[src/rtl/ws2812_pkg.sv]
// Shared FSM state type, default WS2812 timing constants and the brightness scale helper.
package ws2812_pkg;

  typedef enum logic [1:0] {
    ST_IDLE,
    ST_PREFETCH,
    ST_SHIFT,
    ST_LATCH
  } state_t;

  localparam int unsigned DEF_MAX_LEDS = 256;
  localparam int unsigned DEF_ADDR_W   = 10;
  localparam int unsigned DEF_RD_LAT   = 1;
  localparam int unsigned DEF_T0H_CYC  = 20;
  localparam int unsigned DEF_T1H_CYC  = 40;
  localparam int unsigned DEF_TBIT_CYC = 62;
  localparam int unsigned DEF_TRST_CYC = 15000;
  localparam int unsigned PIX_BITS     = 24;

  // (byte * (brightness + 1)) >> 8; 255 is a pass-through, 0 blanks the byte.
  function automatic logic [7:0] scale_byte(input logic [7:0] d, input logic [7:0] b);
    logic [15:0] p;
    p = {8'd0, d} * ({8'd0, b} + 16'd1);
    return p[15:8];
  endfunction

endpackage

[src/rtl/ws2812_cell_gen.sv]
// Single NRZ cell generator: accepts one bit per cell and drives the registered serial line.
module ws2812_cell_gen
  import ws2812_pkg::*;
#(
  parameter int unsigned T0H_CYC  = DEF_T0H_CYC,
  parameter int unsigned T1H_CYC  = DEF_T1H_CYC,
  parameter int unsigned TBIT_CYC = DEF_TBIT_CYC
) (
  input  logic clk,
  input  logic rst,
  input  logic bit_in,
  input  logic bit_valid,
  output logic bit_ready,
  output logic ser_data
);
  localparam int unsigned CNT_W = $clog2(TBIT_CYC + 1);

  logic [CNT_W-1:0] cnt;
  logic [CNT_W-1:0] high_cyc;
  logic             active;
  logic             last;

  // Ready in the final cycle of a cell lets the next bit start with no idle cycle.
  always_comb begin
    last      = (cnt == CNT_W'(TBIT_CYC - 1));
    bit_ready = !active || last;
  end

  always_ff @(posedge clk) begin
    if (rst) begin
      active   <= 1'b0;
      cnt      <= '0;
      high_cyc <= '0;
      ser_data <= 1'b0;
    end else if (bit_valid && bit_ready) begin
      active   <= 1'b1;
      cnt      <= '0;
      high_cyc <= bit_in ? CNT_W'(T1H_CYC) : CNT_W'(T0H_CYC);
      ser_data <= 1'b1;
    end else if (active) begin
      cnt      <= cnt + CNT_W'(1);
      ser_data <= ((cnt + CNT_W'(1)) < high_cyc);
      if (last) begin
        active   <= 1'b0;
        ser_data <= 1'b0;
      end
    end
  end

endmodule

[src/rtl/ws2812_stream_driver.sv]
// WS2812 chain driver: fetches G,R,B bytes from frame RAM, scales them by brightness and
// streams them through the cell generator, prefetching the next pixel while shifting.
module ws2812_stream_driver
  import ws2812_pkg::*;
#(
  parameter int unsigned MAX_LEDS = DEF_MAX_LEDS,
  parameter int unsigned ADDR_W   = DEF_ADDR_W,
  parameter int unsigned RD_LAT   = DEF_RD_LAT,
  parameter int unsigned T0H_CYC  = DEF_T0H_CYC,
  parameter int unsigned T1H_CYC  = DEF_T1H_CYC,
  parameter int unsigned TBIT_CYC = DEF_TBIT_CYC,
  parameter int unsigned TRST_CYC = DEF_TRST_CYC
) (
  input  logic              clk,
  input  logic              rst,
  input  logic              start,
  input  logic [8:0]        led_count,
  input  logic [7:0]        brightness,
  output logic [ADDR_W-1:0] mem_addr,
  output logic              mem_rd,
  input  logic [7:0]        mem_data,
  output logic              busy,
  output logic              done,
  output logic              ser_data
);
  localparam int unsigned LAT_W = $clog2(TRST_CYC + 1);

  state_t            state, state_d;
  logic [8:0]        n_q, n_clamp, fetch_pix, shift_pix;
  logic [7:0]        bright_q;
  logic [1:0]        iss_left, cap_k;
  logic              fetch_busy, buf_full, sr_valid;
  logic [23:0]       buf_q, sr;
  logic [4:0]        bit_cnt;
  logic [RD_LAT-1:0] rd_pipe;
  logic [LAT_W-1:0]  lat_cnt;
  logic [ADDR_W-1:0] pix_addr;
  logic              cg_ready, cg_valid, accept, pix_end, start_ok;
  logic              fetch_go, cap, load, latch_end;

  always_comb begin
    n_clamp   = (led_count > 9'(MAX_LEDS)) ? 9'(MAX_LEDS) : led_count;
    start_ok  = (state == ST_IDLE) && start && !done;
    cg_valid  = (state == ST_SHIFT) && sr_valid;
    accept    = cg_valid && cg_ready;
    pix_end   = accept && (bit_cnt == 5'(PIX_BITS - 1));
    fetch_go  = ((state == ST_PREFETCH) || (state == ST_SHIFT)) &&
                !fetch_busy && !buf_full && (fetch_pix < n_q);
    cap       = rd_pipe[RD_LAT-1];
    // The buffered pixel moves into the shift register at prefetch end or on the last cell accept.
    load      = buf_full && ((state == ST_PREFETCH) ||
                             ((state == ST_SHIFT) && (!sr_valid || pix_end)));
    latch_end = (state == ST_LATCH) && (lat_cnt == LAT_W'(TRST_CYC - 1));
    pix_addr  = ADDR_W'({1'b0, fetch_pix, 1'b0} + {2'b00, fetch_pix});
  end

  always_comb begin
    state_d = state;
    busy    = (state != ST_IDLE);
    case (state)
      ST_IDLE:     if (start_ok) state_d = (n_clamp == 9'd0) ? ST_LATCH : ST_PREFETCH;
      ST_PREFETCH: if (buf_full) state_d = ST_SHIFT;
      ST_SHIFT:    if (!sr_valid && (shift_pix == n_q) && cg_ready) state_d = ST_LATCH;
      ST_LATCH:    if (latch_end) state_d = ST_IDLE;
      default:     state_d = ST_IDLE;
    endcase
  end

  always_ff @(posedge clk) begin
    if (rst) begin
      state      <= ST_IDLE;
      done       <= 1'b0;
      mem_rd     <= 1'b0;
      mem_addr   <= '0;
      rd_pipe    <= '0;
      n_q        <= '0;
      bright_q   <= '0;
      fetch_pix  <= '0;
      shift_pix  <= '0;
      iss_left   <= '0;
      cap_k      <= '0;
      fetch_busy <= 1'b0;
      buf_full   <= 1'b0;
      buf_q      <= '0;
      sr         <= '0;
      sr_valid   <= 1'b0;
      bit_cnt    <= '0;
      lat_cnt    <= '0;
    end else begin
      state   <= state_d;
      done    <= latch_end;
      rd_pipe <= RD_LAT'({rd_pipe, mem_rd});
      mem_rd  <= 1'b0;

      if (start_ok) begin
        n_q       <= n_clamp;
        bright_q  <= brightness;
        fetch_pix <= '0;
        shift_pix <= '0;
        lat_cnt   <= '0;
      end

      if (fetch_go) begin
        mem_rd     <= 1'b1;
        mem_addr   <= pix_addr;
        iss_left   <= 2'd2;
        fetch_busy <= 1'b1;
        fetch_pix  <= fetch_pix + 9'd1;
      end else if (iss_left != 2'd0) begin
        mem_rd   <= 1'b1;
        mem_addr <= mem_addr + ADDR_W'(1);
        iss_left <= iss_left - 2'd1;
      end

      if (cap) begin
        buf_q <= {buf_q[15:0], scale_byte(mem_data, bright_q)};
        if (cap_k == 2'd2) begin
          cap_k      <= '0;
          buf_full   <= 1'b1;
          fetch_busy <= 1'b0;
        end else begin
          cap_k <= cap_k + 2'd1;
        end
      end

      if (load) begin
        sr        <= buf_q;
        sr_valid  <= 1'b1;
        buf_full  <= 1'b0;
        shift_pix <= shift_pix + 9'd1;
        bit_cnt   <= '0;
      end else if (pix_end) begin
        sr_valid <= 1'b0;
        bit_cnt  <= '0;
      end else if (accept) begin
        sr      <= {sr[22:0], 1'b0};
        bit_cnt <= bit_cnt + 5'd1;
      end

      if (state == ST_LATCH) lat_cnt <= latch_end ? '0 : lat_cnt + LAT_W'(1);
    end
  end

  ws2812_cell_gen #(
    .T0H_CYC  (T0H_CYC),
    .T1H_CYC  (T1H_CYC),
    .TBIT_CYC (TBIT_CYC)
  ) u_cell_gen (
    .clk       (clk),
    .rst       (rst),
    .bit_in    (sr[23]),
    .bit_valid (cg_valid),
    .bit_ready (cg_ready),
    .ser_data  (ser_data)
  );

endmodule

[config.mk]
export PLATFORM = ihp-sg13g2
export DESIGN_NAME = ws2812_stream_driver
export DESIGN_NICKNAME = d
export VERILOG_FILES = /design/src/rtl/ws2812_pkg.sv /design/src/rtl/ws2812_cell_gen.sv /design/src/rtl/ws2812_stream_driver.sv
export SDC_FILE = /design/constraint.sdc
export NUM_CORES = 1
export LEC_CHECK = 0
export BUFFER_PORTS_ARGS = -buffer_cell sg13g2_buf_2
export CAP_MARGIN = 20
export CORE_MARGIN = 20
export CORE_UTILIZATION = 50
export CTS_BUF_LIST = sg13g2_buf_8
export CTS_CLUSTER_SIZE = 4
export DETAILED_ROUTE_END_ITERATION = 8
export PLACE_DENSITY = 0.72
export SLEW_MARGIN = 20
export SYNTH_ARGS = -nofsm -noshare
export SYNTH_HDL_FRONTEND = slang
export SYNTH_HIERARCHICAL = 1
export SYNTH_SLANG_ARGS = --single-unit
[constraint.sdc]
create_clock -name clk -period 2.8 [get_ports clk]
set_clock_uncertainty 0.15 [all_clocks]
set_input_delay 0.14 -clock clk [delete_from_list [all_inputs] [get_ports clk]]
set_output_delay 0.14 -clock clk [all_outputs]
set_load 0.005 [all_outputs]
==> results.cfg, run 1 <==
[routing]
vias = 11800
drt_first_pass_iters = 4
post-route-drc-count = 0
detail-route-antenna-nets = 0
via_per_inst = 5.85
drt_iter0_drc = 736
wl_mm = 41.6
wire_per_inst_um = 20.6

[timing]
rsz0062_at_grt = yes
drv_slew = 0
relSlewSlack = 0.830
finalSetupViolCount = 5
fin_ws_ns = -0.174
min_period_ns = 2.97
fmax_mhz = 336
setup_tns_ns = -0.717
fin_crit_sh = 1.06
finalHoldViolations = 0
drv_fanout = 1
worstMarginPinSlew_ns = 0.426
hold_slack_ns = 0.110

[clocking]
path_clk_slew_ns = 0.03
root_buffer = buf_8
cts_made_buffers = 49
cts_tree = built
htree_levels = 5
clk_path_buf_depth = 3
cts.sinks = 134
clock_latency_ns = 0.30

[layout]
final_core_util = 0.640
n_antenna_cell = 0
layout.nets = 2040
finish.instance_area_um2 = 25000
nFillCells = 2086
final_cells = 2016
layout-drive-gt1-share = 0.103
area_growth_pct = 25.8

[power_and_ir_drop]
power_mw = 5.47
p_leak_nw = 1010
max-vdd-ir-drop_mv = 4.26
p_per_area_nw_per_um2 = 219

[job]
maxCapViolCount = 0

[min_path]
holdPathStages = 5
hold_path_class = in -> reg
hold_end = state[0]$_SDFFE_PP0P_
min_from = start

[synth]
ys_seq_area_frac = 0.331
avgSynthCellArea_um2 = 12.9
yosys_warnings = 4
postSynthCellCount = 1539
synth_seq_cells = 134
ys_types = 32
syn_area_um2 = 19900

[critical_path]
r2r_slack_ns = -0.17
crit_path_max_fanout = 5
path_class = reg -> reg
endpoint_kind = register
startpoint_type = register
worst_ep_arrival_time_ns = 3.01
worstRegToRegCells = 19
r2r-start = bright_q[1]$_SDFFE_PP0P_
cp.required_ns = 2.83
reg2reg_to = buf_q[7]$_SDFFE_PP0P_

[floorplanning]
die_h_um = 239
pin_count = 42
dieWidth_um = 239
core_area_um2 = 39100
rows = 52
tap_cells = 0
die_area_um2 = 57300
start_util = 0.509

[global_routing]
grt_max_degree = 17
grt_pass1_vias = 11400
grt-ovfl-total = 0
grt_antenna_before_repair = 0
grt_pass1_wl_mm = 67.5
grtUsageTotal = 0.0942

[placed_design]
gp_congestion = 0.516
place_hpwl_mm = 31.6
post-place-ws_ns = -0.243
io_buffers = 41
placed_cells = 1896
placed_area_um2 = 22800

[run_status]
violations = max-fanout violations, negative setup slack
outcome = complete, but fails checks
cell usage after synthesis:
| master | number | share of area |
|---|---|---|
| a21oi_1 | 165 | 0.075 |
| nor2_1 | 164 | 0.060 |
| nand2_1 | 157 | 0.057 |
| dfrbpq_1 | 134 | 0.33 |
| buf_1 | 124 | 0.045 |
| o21ai_1 | 111 | 0.051 |
| xnor2_1 | 73 | 0.053 |
| nand3_1 | 66 | 0.030 |
| nor3_1 | 66 | 0.030 |
| inv_1 | 51 | 0.014 |
| nand2b_1 | 49 | 0.022 |
| and2_1 | 46 | 0.021 |
| nor2b_1 | 46 | 0.021 |
| a221oi_1 | 38 | 0.028 |
| mux2_1 | 36 | 0.033 |
| a22oi_1 | 33 | 0.018 |
| xor2_1 | 29 | 0.021 |
| nand4_1 | 28 | 0.015 |
| nand3b_1 | 27 | 0.017 |
| a21o_1 | 16 | 0.010 |
| and3_1 | 15 | 0.0096 |
| nor4_1 | 15 | 0.0082 |
| buf_2 | 14 | 0.0064 |
| or2_1 | 14 | 0.0064 |
| or4_1 | 7 | 0.0051 |
| and4_1 | 4 | 0.0029 |
| or3_1 | 3 | 0.0019 |
| buf_8 | 2 | 0.0024 |
| nor2_2 | 2 | 0.0011 |
| tiehi | 2 | 0.00073 |
| buf_4 | 1 | 0.00073 |
| nand2_2 | 1 | 0.00055 |
kinds of logic (layout without fill, tap and decap cells):
| kind of cell | count (synthesis) | after routing | synth area share |
|---|---|---|---|
| XOR/XNOR | 102 | 102 | 0.0745 |
| buffers and inverters | 192 | 537 | 0.0688 |
| other | 2 | 134 | 0.000731 |
| AND/OR/NAND/NOR | 710 | 710 | 0.310 |
| flip-flops | 134 | 134 | 0.331 |
| AO/OA/AOI/OAI | 363 | 363 | 0.182 |
| multiplexers | 36 | 36 | 0.0329 |
area by class of cell:
type / count / area, um^2 / share of cell area
clock buffer: 49 / 1160 / 0.0462
clock inverter: 6 / 32.7 / 0.00131
inverter: 51 / 279 / 0.0112
multi-input combinational: 1211 / 12100 / 0.482
sequential: 134 / 6570 / 0.263
tie: 134 / 973 / 0.0389
timing repair buffer: 431 / 3930 / 0.157
worst max path at each step:
stage / startpoint / to / slack (ns) / cells past startpoint
2_1_floorplan: bright_q[0]$_SDFFE_PP0P_ / buf_q[7]$_SDFFE_PP0P_ / -0.05 / 20
3_3_place_gp: bright_q[2]$_SDFFE_PP0P_ / buf_q[7]$_SDFFE_PP0P_ / -0.23 / 18
3_5_place_dp: bright_q[2]$_SDFFE_PP0P_ / buf_q[7]$_SDFFE_PP0P_ / -0.24 / 18
4_1_cts: bright_q[0]$_SDFFE_PP0P_ / buf_q[7]$_SDFFE_PP0P_ / -0.13 / 19
5_1_grt: bright_q[1]$_SDFFE_PP0P_ / buf_q[7]$_SDFFE_PP0P_ / -0.40 / 22
6_report: bright_q[1]$_SDFFE_PP0P_ / buf_q[7]$_SDFFE_PP0P_ / -0.17 / 19
power by group:
part	switching (mW)	internal, mW
Sequential	0.0231	2.64
Clock	0.642	1.28
Combinational	0.481	0.395
layer usage:
metal,GRT usage,vias to the layer above,wire (um)
Metal4,0.000604,0,1450
Metal3,0.146,327,17600
Metal5,0,-,0
Metal2,0.240,5240,22600
Metal1,-,6229,-
worst max-delay path, cell delays in order (launching register included):
cell and delay [ns]:
dfrbpq_2 0.21, and3_2 0.16, buf_8 0.08, a221oi_1 0.07, a221oi_1 0.18, a21oi_1 0.17, buf_1 0.10, nor3_1 0.11
a221oi_1 0.06, buf_2 0.10, o21ai_1 0.18, nand3_1 0.12, mux2_1 0.15, a22oi_1 0.17, a22oi_1 0.16, or3_1 0.16
a221oi_1 0.15, a22oi_1 0.14, o21ai_1 0.12, nor2b_1 0.11
cell usage in the layout (no fill, tap or decap), types with 29 or more instances in the layout:
| cell type | count |
|---|---|
| o21ai_1 | 111 |
| buf_1 | 287 |
| a221oi_1 | 38 |
| nand2b_1 | 49 |
| nor2b_1 | 45 |
| buf_2 | 95 |
| xnor2_1 | 73 |
| nand2_1 | 153 |
| buf_8 | 68 |
| dfrbpq_1 | 131 |
| tiehi | 134 |
| inv_1 | 56 |
| nand3_1 | 66 |
| a22oi_1 | 33 |
| xor2_1 | 29 |
| a21oi_1 | 155 |
| and2_1 | 45 |
| nor2_1 | 161 |
| nor3_1 | 61 |
| mux2_1 | 34 |
registers in the layout, summed over array words and instances, names as in the netlist, 8 cells and up:
name / count
fetch_pix: 9
buf_q: 24
n_q: 9
bright_q: 8
mem_addr: 10
shift_pix: 9
lat_cnt: 14
sr: 24
what timing repair did:
| action | 4_1_cts | 5_1_grt |
|---|---|---|
| hold buffers | 22 | 0 |
| cloned | 0 | 0 |
| hold endpoints to repair | 21 | 0 |
| pin swaps | 34 | 53 |
| setup buffers | 12 | 32 |
| setup endpoints to repair | 6 | 8 |
| gates resized for setup | 28 | 38 |
No activity file was read; power rests on OpenSTA's default activity.
==> run 2, diff against run 1 <==
--- a/config.mk
+++ b/config.mk
@@ -5,6 +5,7 @@
 export SDC_FILE = /design/constraint.sdc
 export NUM_CORES = 1
 export LEC_CHECK = 0
+export ABC_AREA = 1
 export BUFFER_PORTS_ARGS = -buffer_cell sg13g2_buf_2
 export CAP_MARGIN = 20
 export CORE_MARGIN = 20
@@ -12,7 +13,7 @@
 export CTS_BUF_LIST = sg13g2_buf_8
 export CTS_CLUSTER_SIZE = 4
 export DETAILED_ROUTE_END_ITERATION = 8
-export PLACE_DENSITY = 0.72
+export PLACE_DENSITY = 0.73
 export SLEW_MARGIN = 20
 export SYNTH_ARGS = -nofsm -noshare
 export SYNTH_HDL_FRONTEND = slang
==> results.cfg, run 2 <==
[floorplanning]
die_area_um2 = 49500
pin_count = 42
rows = 47
die_h_um = 222
core_area_um2 = 32300
dieWidth_um = 222
start_util = 0.515
tap_cells = 0

[min_path]
holdPathStages = 7
hold_path_class = in -> reg

[power_and_ir_drop]
max-vdd-ir-drop_mv = 6.13
p_leak_nw = 856
p_per_area_nw_per_um2 = 324

[layout]
nFillCells = 1751
layout_common_cells = nand2_1 (202), inv_1 (177), nor2_1 (174), tiehi (134), dfrbpq_1 (132)
layout-drive-gt1-share = 0.103
reg_top3 = buf_q: 24 flops, sr: 24 flops, lat_cnt: 14 flops
n_antenna_cell = 0
layout.nets = 1642
final_common_cell = nand2_1
final_core_util = 0.622
area_growth_pct = 20.7
multi_input_area_um2 = 8870
ff_latch_area_um2 = 6570

[routing]
via_per_inst = 5.58
detail-route-antenna-nets = 0
wire_per_inst_um = 19.6
drt_first_pass_iters = 4
drt_iter0_drc = 510
vias = 9027
post-route-drc-count = 0
wl_mm = 31.7

[synth]
yosysTopAreaCell = dfrbpq_1
postSynthCellCount = 1307
synth_common_cells = nand2_1 (209), nor2_1 (179), inv_1 (173)
syn_area_um2 = 16700
avgSynthCellArea_um2 = 12.7
synth.most_common_cell = nand2_1
yosys_warnings = 4
synth_area_leaders = dfrbpq_1 (39%), nand2_1 (9.1%), nor2_1 (7.8%), inv_1 (5.7%), a21oi_1 (5.6%)
ys_seq_area_frac = 0.394
netlist.area_leader.share = 0.394
ys_types = 34
synth_top_flop_cell = dfrbpq_1
synth_seq_cells = 134

[global_routing]
grt_pass1_wl_mm = 51.7
grt-ovfl-total = 0
grtUsageTotal = 0.0860
grt_max_degree = 17
grt_pass1_vias = 8717
grt_antenna_before_repair = 0

[timing]
min_period_ns = 2.84
fin_ws_ns = -0.0436
relSlewSlack = 0.795
drv_slew = 0
fin_crit_sh = 1.02
rsz0062_at_grt = yes
drv_fanout = 1
fmax_mhz = 352
finalHoldViolations = 0
finalSetupViolCount = 2
worstMarginPinSlew_ns = 0.514

[critical_path]
crit_family = simple AND/OR/NAND/NOR gates
worstRegToRegCells = 25
startpoint_type = register
endpoint_kind = register
worst_ep_arrival_time_ns = 2.88
crit_path_max_fanout = 5
path_class = reg -> reg
cpPeakStageDelay_ns = 0.20
slowest_stage = dfrbpq_2
cp_common_cell = nand2_2
cp.required_ns = 2.84
cp.depth = 25
crit_buf_inv = 3

[placed_design]
io_buffers = 41
gp_congestion = 0.481
post-place-ws_ns = -0.0451
place_hpwl_mm = 24.0

[job]
maxCapViolCount = 0

[clocking]
cts_made_buffers = 49
clk_path_buf_depth = 3
cts.sinks = 134
clock_latency_ns = 0.30
cts_tree = built
htree_levels = 5
path_clk_slew_ns = 0.03
root_buffer = buf_8

[run_status]
outcome = complete, but fails checks
violations = max-fanout violations, negative setup slack
-- run 2: changes by cell type after synthesis, sizes merged, moves of 38 or more --
cell   delta
nand2    +83
a21oi    -60
and2     -38
inv     +125
buf     -102
-- run 2: cells by family after synthesis --
logic type      after synthesis  share of synthesized area
compound gates              250                      0.153
xor+xnor                     73                     0.0636
buf+inv                     215                     0.0764
flops                       134                      0.394
other cells                   2                   0.000872
simple gates                633                      0.312
-- run 2: stage by stage --
step | cells | cell area (um^2) | total power [mW] | setup TNS (ns) | hold WS, ns
floorplan | 1439 | 17600 | 4.09 | 0 | 0.0427
CTS | 1584 | 19800 | 6.43 | 0 | 0.0710
detailed placement | 1492 | 18100 | 4.46 | -0.0935 | 0.130
global placement | 1492 | 18100 | 4.42 | 0 | 0.122
finish | 1618 | 20100 | 6.50 | -0.0784 | 0.109
global route | 1618 | 20100 | 6.84 | -1.20 | 0.0930
-- run 2: worst register-to-register path: stages (launching register included) --
cell and delay [ns]:
dfrbpq_2 0.20, nand2_2 0.09, nor2_1 0.10, nand2_2 0.10, nand2_2 0.07, nand2_2 0.11, buf_1 0.11, nor2_1 0.08
a21o_1 0.09, and2_1 0.10, xor2_1 0.16, xor2_1 0.17, xnor2_1 0.14, xnor2_1 0.13, buf_1 0.09, a21oi_1 0.10
xnor2_1 0.11, inv_1 0.05, nand2_1 0.05, nor2b_1 0.14, nand3_1 0.15, nand2_2 0.06, nand2_2 0.04, nand2_1 0.04
nand2_2 0.05, a21oi_2 0.05
-- run 2: metal layers --
metal	vias to the layer above	routed length, um	global-route usage
Metal1	4869	-	-
Metal2	3899	17700	0.229
Metal3	252	12700	0.126
Metal4	7	1330	0.000627
Metal5	-	26	0
-- run 2: path summary, 6_finish.rpt --
check	from	slack, ns	end
setup / recovery	bright_q[0]$_SDFFE_PP0P_	-0.04	buf_q[6]$_SDFFE_PP0P_
hold / removal	start	0.11	state[1]$_SDFFE_PP0P_
setup reg to reg	bright_q[0]$_SDFFE_PP0P_	-0.04	buf_q[6]$_SDFFE_PP0P_
hold reg to reg	lat_cnt[4]$_SDFFE_PP0P_	0.14	lat_cnt[4]$_SDFFE_PP0P_
-- run 2: final cells by class --
class / instances / area share
multi-input combinational: 956 / 0.441
clock inverter: 6 / 0.00163
sequential: 134 / 0.327
timing repair buffer: 163 / 0.0760
tie: 134 / 0.0484
clock buffer: 49 / 0.0575
inverter: 176 / 0.0483
-- run 2: power breakdown --
group,internal [mW],switching [mW],total [mW]
clock,1.28,0.630,1.91
sequential,2.88,0.0982,2.98
combinational,0.616,0.994,1.61
-- run 2: timing repair --
item	4_1_cts	5_1_grt
endpoints found under the setup margin	3	6
gates resized for setup	2	19
hold buffers	25	0
pin swaps	8	37
hold endpoints to repair	18	0
setup buffers	12	34
==> run 3, diff against run 2 <==
--- a/config.mk
+++ b/config.mk
@@ -9,11 +9,11 @@
 export BUFFER_PORTS_ARGS = -buffer_cell sg13g2_buf_2
 export CAP_MARGIN = 20
 export CORE_MARGIN = 20
-export CORE_UTILIZATION = 50
+export CORE_UTILIZATION = 30
 export CTS_BUF_LIST = sg13g2_buf_8
 export CTS_CLUSTER_SIZE = 4
 export DETAILED_ROUTE_END_ITERATION = 8
-export PLACE_DENSITY = 0.73
+export PLACE_DENSITY = 0.47
 export SLEW_MARGIN = 20
 export SYNTH_ARGS = -nofsm -noshare
 export SYNTH_HDL_FRONTEND = slang
==> constraint.sdc (replaced) <==
create_clock -name clk -period 3.7 [get_ports clk]
set_clock_uncertainty 0.15 [all_clocks]
set_input_delay 0.185 -clock clk [delete_from_list [all_inputs] [get_ports clk]]
set_output_delay 0.185 -clock clk [all_outputs]
set_load 0.005 [all_outputs]
==> results.cfg, run 3 (synthesized netlist as in run 2, its figures left out) <==
[run_status]
outcome = complete, but fails checks
violations = max-fanout violations

[routing]
wire_per_inst_um = 21.1
via_per_inst = 5.44
wl_mm = 32.9
detail-route-antenna-nets = 0
vias = 8484
drt_first_pass_iters = 4
drt_iter0_drc = 274
post-route-drc-count = 0

[clocking]
root_buffer = buf_8
cts_made_buffers = 49
clock_latency_ns = 0.31
path_clk_slew_ns = 0.03
htree_levels = 5
cts_tree = built
cts.sinks = 134
cts_resized = 0
clk_path_buf_depth = 3

[placed_design]
place_hpwl_mm = 25.9
io_buffers = 41
gp_congestion = 0.475
placed_cells = 1484
placed_area_um2 = 18000

[floorplanning]
pin_count = 42
start_util = 0.307
core_area_um2 = 54200
dieWidth_um = 276
tap_cells = 0
die_area_um2 = 76000
rows = 61
die_h_um = 276

[critical_path]
path_class = reg -> reg
worstRegToRegCells = 24
cp.required_ns = 3.73
endpoint_kind = register
startpoint_type = register
worst_ep_arrival_time_ns = 3.13
crit_path_max_fanout = 8

[timing]
finalSetupViolCount = 0
worstMarginPinSlew_ns = 0.406
relSlewSlack = 0.838
drv_slew = 0
setup_tns_ns = 0
finalHoldViolations = 0
rsz0062_at_grt = no
fmax_mhz = 322
drv_fanout = 1
fin_crit_sh = 0.839
min_period_ns = 3.11

[layout]
layout-drive-gt1-share = 0.0878
area_growth_pct = 17.2
layout_common_cells = nand2_1 (209), inv_1 (179), nor2_1 (179), dfrbpq_1 (134), tiehi (134)
n_antenna_cell = 0
layout.nets = 1584
final_cells = 1560
reg_top3 = buf_q: 24 flops, sr: 24 flops, lat_cnt: 14 flops
finish.instance_area_um2 = 19500
nFillCells = 3651
final_common_cell = nand2_1

[global_routing]
grt_pass1_wl_mm = 54.2
grtUsageTotal = 0.0583
grt-ovfl-total = 0
grt_pass1_vias = 8922
grt_max_degree = 17
grt_antenna_before_repair = 0

[power_and_ir_drop]
p_leak_nw = 2230
p_per_area_nw_per_um2 = 249
max-vdd-ir-drop_mv = 3.37

[min_path]
hold_path_class = in -> reg
holdPathStages = 4

[job]
maxCapViolCount = 0
==> run 3: changes by cell type in the layout (fill, tap and decap cells not counted), sizes merged <==
cell,delta
buf,-54
dlygate4sd3,-4
==> run 3: final cells by class <==
type	instances	area [um^2]	area share
timing repair buffer	105	1030	0.0526
clock buffer	49	1160	0.0592
multi-input combinational	956	8800	0.451
inverter	176	967	0.0495
clock inverter	6	32.7	0.00167
tie	134	973	0.0498
sequential	134	6560	0.336
==> run 3: stage by stage <==
step / power, mW / utilization / setup slack, ns / hold slack, ns
6_report: 4.85 / 0.360 / 0.595 / 0.0654
5_1_grt: 5.14 / 0.360 / 0.199 / 0.0701
4_1_cts: 4.90 / 0.360 / 0.569 / 0.0422
3_5_place_dp: 3.40 / 0.332 / 0.592 / 0.121
3_3_place_gp: 3.39 / 0.332 / 0.673 / 0.122
2_1_floorplan: 3.09 / - / 1.17 / 0.0877
==> run 3: what timing repair did <==
item / in CTS / in global routing
endpoints found under the hold margin: 17 / 0
setup buffers: 0 / 0
hold buffers: 21 / 0
==> run 3: path summary, 6_finish.rpt <==
check        slack [ns]                startpoint                  endpoint
max                0.59  bright_q[0]$_SDFFE_PP0P_     buf_q[7]$_SDFFE_PP0P_
min reg2reg        0.13  iss_left[0]$_SDFFE_PP0P_  iss_left[0]$_SDFFE_PP0P_
max reg2reg        0.59  bright_q[0]$_SDFFE_PP0P_     buf_q[7]$_SDFFE_PP0P_
min                0.07              led_count[8]       n_q[3]$_SDFFE_PP0P_
==> run 3: layer usage <==
| metal | GRT usage | routed length [um] | vias up |
|---|---|---|---|
| Metal1 | - | - | 4750 |
| Metal2 | 0.144 | 18100 | 3672 |
| Metal3 | 0.0937 | 14300 | 62 |
| Metal4 | 0.000732 | 438 | 0 |
| Metal5 | 0 | 0 | - |
==> run 3: report_power, final <==
group	switching [mW]	internal [mW]
combinational	0.723	0.413
clock	0.495	0.972
sequential	0.0723	2.18
==> run 3: critical path: stages, from the launching register on <==
cell	delay, ns
dfrbpq_1	0.18
buf_1	0.17
nand2_2	0.12
nor3_2	0.15
nand4_1	0.26
nand2b_1	0.25
nand2_2	0.15
nor2_1	0.08
xor2_1	0.17
xnor2_1	0.16
nand2_2	0.07
nand2_1	0.05
nand2_2	0.06
nand3_1	0.07
nand2_1	0.06
nand2b_1	0.05
nand3b_1	0.17
nor2b_1	0.13
nand2_2	0.04
nand2_2	0.05
o21ai_1	0.09
nand3b_1	0.12
nand2_1	0.06
nand2_2	0.05
a21oi_2	0.05
